File: src/rtl/reg_store_serializer_pkg.sv
// Shared encodings for the register store serializer: FSM states, store modes
// and the byte-lane select helper.
package reg_store_serializer_pkg;

  typedef enum logic [1:0] {
    IDLE      = 2'b00,
    WR_FIRST  = 2'b01,
    WR_SECOND = 2'b10,
    DONE      = 2'b11
  } state_t;

  localparam logic MODE_WORD = 1'b0;
  localparam logic MODE_BYTE = 1'b1;

  function automatic logic [7:0] pick_byte(input logic [15:0] value, input logic high);
    return high ? value[15:8] : value[7:0];
  endfunction

endpackage

File: src/rtl/reg_store_serializer.sv
// Splits a 16-bit register value into one or two byte writes on an 8-bit
// memory write port, with a ready/strobe handshake and a one-cycle Done.
//
// state     | meaning
// IDLE      | waiting for Start; memory outputs hold their last values
// WR_FIRST  | strobing the byte at the base address, waiting for MemReady
// WR_SECOND | strobing the byte at base+1, waiting for MemReady
// DONE      | Done pulse for one cycle, then back to IDLE
module reg_store_serializer
  import reg_store_serializer_pkg::*;
#(
  parameter int DATA_WIDTH = 16,
  parameter int ADDR_WIDTH = 16,
  parameter bit HI_FIRST   = 1'b0
) (
  input  logic                  Clock,
  input  logic                  Reset,
  input  logic                  Start,
  input  logic                  Mode,
  input  logic [DATA_WIDTH-1:0] Data,
  input  logic [ADDR_WIDTH-1:0] Address,
  input  logic                  MemReady,
  output logic [ADDR_WIDTH-1:0] MemAddr,
  output logic [7:0]            MemData,
  output logic                  MemWR,
  output logic                  Busy,
  output logic                  Done
);

  localparam logic HI_SEL = (HI_FIRST != 1'b0);

  state_t                state, state_nxt;
  logic [DATA_WIDTH-1:0] data_q, data_nxt;
  logic [ADDR_WIDTH-1:0] addr_q, addr_nxt;
  logic                  mode_q, mode_nxt;
  logic [ADDR_WIDTH-1:0] mem_addr_nxt;
  logic [7:0]            mem_data_nxt;
  logic                  mem_wr_nxt;
  logic                  busy_nxt;
  logic                  done_nxt;

  always_ff @(posedge Clock or posedge Reset) begin
    if (Reset) begin
      state   <= IDLE;
      data_q  <= '0;
      addr_q  <= '0;
      mode_q  <= MODE_WORD;
      MemAddr <= '0;
      MemData <= '0;
      MemWR   <= 1'b0;
      Busy    <= 1'b0;
      Done    <= 1'b0;
    end else begin
      state   <= state_nxt;
      data_q  <= data_nxt;
      addr_q  <= addr_nxt;
      mode_q  <= mode_nxt;
      MemAddr <= mem_addr_nxt;
      MemData <= mem_data_nxt;
      MemWR   <= mem_wr_nxt;
      Busy    <= busy_nxt;
      Done    <= done_nxt;
    end
  end

  // Outputs are registered, so each branch computes what the next state presents.
  always_comb begin
    state_nxt    = state;
    data_nxt     = data_q;
    addr_nxt     = addr_q;
    mode_nxt     = mode_q;
    mem_addr_nxt = MemAddr;
    mem_data_nxt = MemData;
    mem_wr_nxt   = MemWR;
    busy_nxt     = Busy;
    done_nxt     = 1'b0;

    unique case (state)
      IDLE: begin
        if (Start) begin
          data_nxt     = Data;
          addr_nxt     = Address;
          mode_nxt     = Mode;
          mem_addr_nxt = Address;
          // A byte store always writes the low byte, whatever the lane order.
          mem_data_nxt = pick_byte(Data, HI_SEL && (Mode == MODE_WORD));
          mem_wr_nxt   = 1'b1;
          busy_nxt     = 1'b1;
          state_nxt    = WR_FIRST;
        end
      end
      WR_FIRST: begin
        if (MemReady) begin
          if (mode_q == MODE_BYTE) begin
            mem_wr_nxt = 1'b0;
            busy_nxt   = 1'b0;
            done_nxt   = 1'b1;
            state_nxt  = DONE;
          end else begin
            mem_addr_nxt = addr_q + ADDR_WIDTH'(1);
            mem_data_nxt = pick_byte(data_q, !HI_SEL);
            state_nxt    = WR_SECOND;
          end
        end
      end
      WR_SECOND: begin
        if (MemReady) begin
          mem_wr_nxt = 1'b0;
          busy_nxt   = 1'b0;
          done_nxt   = 1'b1;
          state_nxt  = DONE;
        end
      end
      DONE: begin
        state_nxt = IDLE;
      end
      default: begin
        state_nxt = IDLE;
      end
    endcase
  end

endmodule

File: config.mk
export PLATFORM = asap7
export DESIGN_NAME = reg_store_serializer
export DESIGN_NICKNAME = d
export VERILOG_FILES = /design/src/rtl/reg_store_serializer_pkg.sv /design/src/rtl/reg_store_serializer.sv
export SDC_FILE = /design/constraint.sdc
export NUM_CORES = 1
export LEC_CHECK = 0
export ABC_AREA = 1
export BUFFER_PORTS_ARGS = -buffer_cell BUFx2_ASAP7_75t_R
export CORE_MARGIN = 1
export CORE_UTILIZATION = 50
export CORNER = TC
export DETAILED_ROUTE_END_ITERATION = 7
export PLACE_DENSITY = 0.78
export SLEW_MARGIN = 20
export SYNTH_ARGS = -nofsm -noshare
export SYNTH_HDL_FRONTEND = slang
export SYNTH_SLANG_ARGS = --single-unit
File: constraint.sdc
# times in ps, capacitances in fF
create_clock -name Clock -period 405 [get_ports Clock]
set_clock_uncertainty 10 [all_clocks]
set_input_delay 20.25 -clock Clock [delete_from_list [all_inputs] [get_ports Clock]]
set_output_delay 20.25 -clock Clock [all_outputs]
set_load 10 [all_outputs]
==> results of run 1 <==
[cell families (layout without fill, tap and decap cells)]
family                 count (synthesis)  after routing  share of synthesized area [%]
AO/OA/AOI/OAI                         97             97                           22.3
XOR/XNOR                               2              2                          0.715
other                                  1             53                         0.0976
buffers and inverters                 62            214                           8.78
AND/OR/NAND/NOR                      115            115                           23.3
flip-flops                            53             53                           44.8
[metal layers]
metal / GRT usage (%) / up-vias / part of all wire [%]
M7: 0 / - / 0
M6: 0 / 0 / 0
M5: 3.26 / 0 / 5.0
M4: 2.31 / 45 / 10
M3: 17.6 / 194 / 49
M2: 19.9 / 1832 / 36
M1: - / 1390 / -
[cells in the final DEF, fill, tap and decap left out]
cell         synthesis  layout
AND2x2              14      14
AND3x1               2       2
AO21x1              45      45
AO21x2               3       3
AOI21x1             14      14
BUFx10               0       1
BUFx2               10     163
BUFx3                3       4
BUFx8                0       2
DFFASRHQNx1         53      53
INVx1               40      39
INVx2                2       3
INVx3                2       2
NAND2x1             32      32
NAND2x2              1       1
NAND3x1              3       3
NOR2x1              59      59
NOR3x1               1       1
OA211x2              1       1
OA21x2               2       2
OAI21x1             29      29
OAI22x1              3       3
OR3x1                2       2
OR4x1                1       1
TIEHIx1              1      53
XNOR2x2              1       1
XOR2x2               1       1
[worst min path at each step]
stage	start	to	slack [ps]
2_1_floorplan	Address[6]	MemAddr[6]$_DFFE_PP0P_	16
3_3_place_gp	Data[12]	data_q[12]$_DFFE_PP0P_	35
3_5_place_dp	Mode	mode_q$_DFFE_PP0P_	35
4_1_cts	Address[14]	MemAddr[14]$_DFFE_PP0P_	0.02
5_1_grt	Data[0]	MemData[0]$_DFFE_PP0P_	0.2
6_report	Reset	state[0]$_DFFE_PP0P_	0.2
[area by class of cell]
| class | instances | share of cell area (%) |
|---|---|---|
| clock buffer | 8 | 1.53 |
| inverter | 44 | 3.38 |
| multi-input combinational | 214 | 34.6 |
| sequential | 53 | 33.5 |
| tap | 68 | 3.31 |
| tie | 53 | 3.87 |
| timing repair buffer | 162 | 19.8 |
[power breakdown]
part | total, uW | leakage, uW | internal, uW | switching (uW)
clock | 87.6 | 0.00113 | 39.5 | 48.1
sequential | 342 | 0.00907 | 264 | 77.9
combinational | 648 | 0.0280 | 243 | 405
total | 1080 | 0.0382 | 546 | 531
[state kept, by name (all words and copies together) (netlist names)]
name / count
Busy: 1
Done: 1
MemAddr: 16
MemData: 8
addr_q: 16
data_q: 8
mode_q: 1
state: 2
[what timing repair did]
action                     CTS  global route
setup endpoints to repair    0             0
hold buffers                88             7
hold endpoints to repair    53             7
[stage by stage]
| step | utilization (%) | power (uW) | setup WS [ps] | hold slack, ps |
|---|---|---|---|---|
| after CTS | 68.9 | 1080 | 53.8 | 0.0193 |
| after floorplan | - | 887 | 132 | 16.4 |
| after global routing | 69.5 | 1120 | 36.9 | 0.182 |
| final | 69.5 | 1080 | 51.3 | 0.163 |
| after detailed placement | 60.4 | 943 | 59.1 | 35.2 |
| after global placement | 60.4 | 935 | 68.9 | 34.9 |
==> results.py, run 1 <==
metrics = {
    "setup_path": {
        "cpLargestDelayFamily": "buffers and inverters",
        "cp_slowest_cell": "DFFASRHQNx1",
        "worstSetupPathType": "reg -> reg",
        "cp.arrival_ps": 384,
        "startpoint": "state[0]$_DFFE_PP0P_",
        "crit_fanout": 37,
        "path_depth": 8,
        "path_buf_inv": 3,
        "slowest_delay_ps": 85,
        "r2r_slack_ps": 51,
        "r2r_end": "MemAddr[4]$_DFFE_PP0P_",
        "rr_startpoint": "state[0]$_DFFE_PP0P_",
        "crit_path_end_kind": "register",
        "path_cells": "INVx3 -> NAND2x2 -> INVx3 -> NAND2x1 -> AOI21x1 -> BUFx3 -> NOR2x1 -> AOI21x1",
        "reg2reg_depth": 8,
        "crit_end": "MemAddr[4]$_DFFE_PP0P_",
        "cp.required_ps": 435,
        "start_kind": "register",
    },
    "synth": {
        "synth_area_leaders": "DFFASRHQNx1 (45%), NOR2x1 (12%), AO21x1 (8.8%), OAI21x1 (7.5%), NAND2x1 (6.2%)",
        "synth_area_um2": 44.8,
        "synth_flop_cell": "DFFASRHQNx1",
        "synthDistinctLibCells": 28,
        "netlist_instances": 330,
        "synthTopCellsByCount": "NOR2x1 (59), DFFASRHQNx1 (53), AO21x1 (45)",
        "yosysMostFrequentCell": "NOR2x1",
        "synth_seq_area_share_pct": 44.8,
        "synth_largest_area_cell": "DFFASRHQNx1",
        "synth_warnings": 1,
        "synth-seq-cells": 53,
        "avgSynthCellArea_um2": 0.136,
        "async_flop_share_pct": 100,
        "synth_top_area_share_pct": 44.8,
    },
    "global_route": {
        "grt_pass1_wl_mm": 1.54,
        "grt_max_degree": 54,
        "grt_pass1_vias": 3426,
        "grt_overflow": 0,
        "track_usage_pct": 8.81,
    },
    "clock_tree": {
        "clk_latency_ps": 58,
        "clkTransAtPathRegs_ps": 47,
        "cts_tree": "done",
        "cts.path.max_buffers": 2,
        "cts_resized": 0,
        "numCtsBuffers": 5,
        "clock-root-buffer": "BUFx2",
        "cts_setup_buffers": 0,
        "htreeDepth": 2,
        "clock-sinks": 53,
    },
    "timing": {
        "fin_crit_sh_pct": 87.3,
        "max_freq_mhz": 2830,
        "worst_slew_pin_slew_ps": 228,
        "max_slew_margin_pct": 28.9,
        "hold_viol_final": 0,
        "rsz0062_at_grt": "false",
        "finalSetupViolCount": 0,
        "final_max_slew_viol_count": 0,
        "fin_tns_setup_ps": 0,
        "finalCriticalPeriod_ps": 354,
    },
    "placement": {
        "dp_hpwl_um": 606,
        "port_buffers": 63,
        "dp_cells": 499,
        "gp_congestion": 0.519,
        "placed_cell_area_um2": 52.1,
    },
    "pwr": {
        "total_leakage_power_uw": 0.0382,
        "peakVddDrop_uv": 5090,
        "power_density_nw_per_um2": 18000,
    },
    "routing": {
        "drcViolationCount": 0,
        "drt-wirelength-per-cell_um": 1.53,
        "m4WireLength_um": 94,
        "drt_iter0_drc": 110,
        "wl_um": 919,
        "m3_length_um": 446,
        "avgViaCountPerCell": 5.75,
        "antenna_left": 0,
        "vias": 3461,
        "wl_m2_um": 331,
        "dr.pass1.iters": 4,
    },
    "cells_and_area": {
        "syn_to_final_growth_pct": 33.8,
        "diodes": 0,
        "register_area_um2": 20.1,
        "fillerInstances": 476,
        "stdcell_count": 602,
        "drive_above_1_share_pct": 37.1,
        "multi_input_area_um2": 20.8,
        "num-nets-final": 570,
        "final_cell_area_um2": 60.0,
    },
    "run": {
        "cap_viol_max_count": 0,
    },
    "floorplan": {
        "dieArea_um2": 132,
        "core_um2": 86.3,
        "dieWidth_um": 11.5,
        "fp.dieH_um": 11.5,
        "io_pins": 64,
        "start_util_pct": 52.0,
        "rows": 34,
    },
    "run_status": {
        "status": "finished clean",
    },
    "hold_path": {
        "hp-class": "in -> async",
    },
}
Note: power is estimated with default switching activity, not from simulation.
==> inputs of run 2 (changes only) <==
Settings changed: CELL_PAD_IN_SITES_DETAIL_PLACEMENT set to 1, CELL_PAD_IN_SITES_GLOBAL_PLACEMENT set to 1, CORE_MARGIN 1 to 0.5, CORE_UTILIZATION 50 to 48, PLACE_DENSITY 0.78 to 0.91.
==> results.py, run 2 (synthesis results as in run 1) <==
metrics = {
    "routing": {
        "wl_mm": 1.39,
        "dr.pass1.iters": 4,
        "vias": 3967,
        "drt-wirelength-per-cell_um": 2.24,
        "drcViolationCount": 0,
        "avgViaCountPerCell": 6.40,
        "drt_iter0_drc": 127,
        "antenna_left": 0,
    },
    "clock_tree": {
        "clock-sinks": 53,
        "cts.path.max_buffers": 2,
        "clock-root-buffer": "BUFx2",
        "clkTransAtPathRegs_ps": 56,
        "htreeDepth": 2,
        "cts_tree": "done",
        "clk_latency_ps": 63,
        "numCtsBuffers": 5,
    },
    "placement": {
        "gp_congestion": 0.516,
        "dp_hpwl_um": 627,
        "pre_cts_slack_ps": 76.2,
        "port_buffers": 63,
        "placed_cell_area_um2": 52.2,
    },
    "setup_path": {
        "crit_fanout": 18,
        "reg2reg_depth": 8,
        "rr_startpoint": "state[1]$_DFFE_PP0P_",
        "cp.arrival_ps": 409,
        "r2r_slack_ps": 29,
        "cp.required_ps": 438,
        "start_kind": "register",
        "r2r_end": "MemAddr[4]$_DFFE_PP0P_",
        "crit_path_end_kind": "register",
        "worstSetupPathType": "reg -> reg",
    },
    "timing": {
        "worst_slew_pin_slew_ps": 134,
        "finalCriticalPeriod_ps": 376,
        "final_max_slew_viol_count": 0,
        "fin_ws_ps": 29.4,
        "max_slew_margin_pct": 58.0,
        "rsz0062_at_grt": "false",
        "fin_crit_sh_pct": 92.7,
        "finalSetupViolCount": 0,
        "fin_tns_setup_ps": 0,
        "max_freq_mhz": 2660,
        "hold_viol_final": 0,
    },
    "floorplan": {
        "core_um2": 90.8,
        "dieArea_um2": 114,
        "dieWidth_um": 10.7,
        "fp.dieH_um": 10.7,
        "start_util_pct": 49.4,
        "io_pins": 64,
        "rows": 35,
    },
    "pwr": {
        "peakVddDrop_uv": 5150,
        "finalPower_uw": 1110,
        "power_density_nw_per_um2": 18100,
        "total_leakage_power_uw": 0.0399,
    },
    "hold_path": {
        "hp-class": "in -> reg",
        "hold_depth": 4,
        "holdPathEnd": "MemData[4]$_DFFE_PP0P_",
        "hp-start": "Data[4]",
    },
    "cells_and_area": {
        "register_area_um2": 20.1,
        "fillerInstances": 762,
        "drive_above_1_share_pct": 38.9,
        "final_cell_area_um2": 61.5,
        "multi_input_area_um2": 20.8,
        "diodes": 0,
        "num-nets-final": 586,
        "layout_commonest_cell": "BUFx2",
        "top_regs": "MemAddr x16, addr_q x16",
        "syn_to_final_growth_pct": 37.2,
        "most-common-layout-cells": "BUFx2 (178), NOR2x1 (59), DFFASRHQNx1 (53), TIEHIx1 (53), AO21x1 (45)",
        "utilization_pct": 67.7,
    },
    "global_route": {
        "track_usage_pct": 13.0,
        "grt_max_degree": 54,
        "grt_overflow": 0,
        "grt_pass1_vias": 3608,
        "grt_pass1_wl_mm": 1.83,
    },
    "run_status": {
        "status": "finished clean",
    },
    "run": {
        "cap_viol_max_count": 0,
    },
}
## run 2: cell count changes in the layout (fill, tap and decap cells not counted), sizes merged
cell and change:
BUF +13, INV +3
## run 2: repair_timing
item,CTS,global route
setup buffers,0,0
resized for setup,0,0
hold buffers,103,7
endpoints found under the hold margin,60,29
## run 2: metrics by stage
step	cells	hold WS, ps
after floorplan	382	16.4
after global placement	500	34.9
after detailed placement	500	35.1
after CTS	611	-17.9
after global routing	620	-1.41
final	620	0.988
## run 2: area by class of cell
| cell class | instances | area share, % |
|---|---|---|
| tie cells | 53 | 3.77 |
| clock inverters | 3 | 0.427 |
| multi-input cells | 214 | 33.8 |
| repair buffers | 178 | 22.2 |
| inverters | 44 | 3.30 |
| clock buffers | 5 | 0.593 |
| flip-flops and latches | 53 | 32.7 |
| well taps | 70 | 3.32 |
## run 2: worst max-delay path by stage
stage	startpoint	end	slack (ps)
2_1_floorplan	state[0]$_DFFE_PP0P_	MemAddr[4]$_DFFE_PP0P_	132
3_3_place_gp	state[1]$_DFFE_PP0P_	MemAddr[4]$_DFFE_PP0P_	84
3_5_place_dp	state[0]$_DFFE_PP0P_	MemAddr[7]$_DFFE_PP0P_	76
4_1_cts	state[0]$_DFFE_PP0P_	MemAddr[4]$_DFFE_PP0P_	53
5_1_grt	state[0]$_DFFE_PP0P_	MemAddr[4]$_DFFE_PP0P_	11
6_report	state[1]$_DFFE_PP0P_	MemAddr[4]$_DFFE_PP0P_	29
## run 2: power by group
part           total (uW)  switching [uW]  leakage [uW]  internal, uW
clock network        72.0            55.1      0.000648          16.9
logic                 692             439        0.0302           253
registers             349            85.1       0.00907           263
## run 2: worst max-delay path, stage by stage (launching register included)
cell and delay [ps]:
DFFASRHQNx1 94, NAND2x2 34, INVx3 37, NAND2x1 25
AOI21x1 19, INVx1 67, AOI21x1 24, BUFx2 27
AOI21x1 11
## run 2: metal layers
layer	track usage, %	wire length (um)	vias to the layer above	part of all wire [%]
M7	0	0	-	0
M1	-	-	1422	-
M2	29.5	467	2156	34
M5	3.44	36	0	2.6
M6	0	0	0	0
M4	2.20	144	52	10
M3	28.0	739	337	53
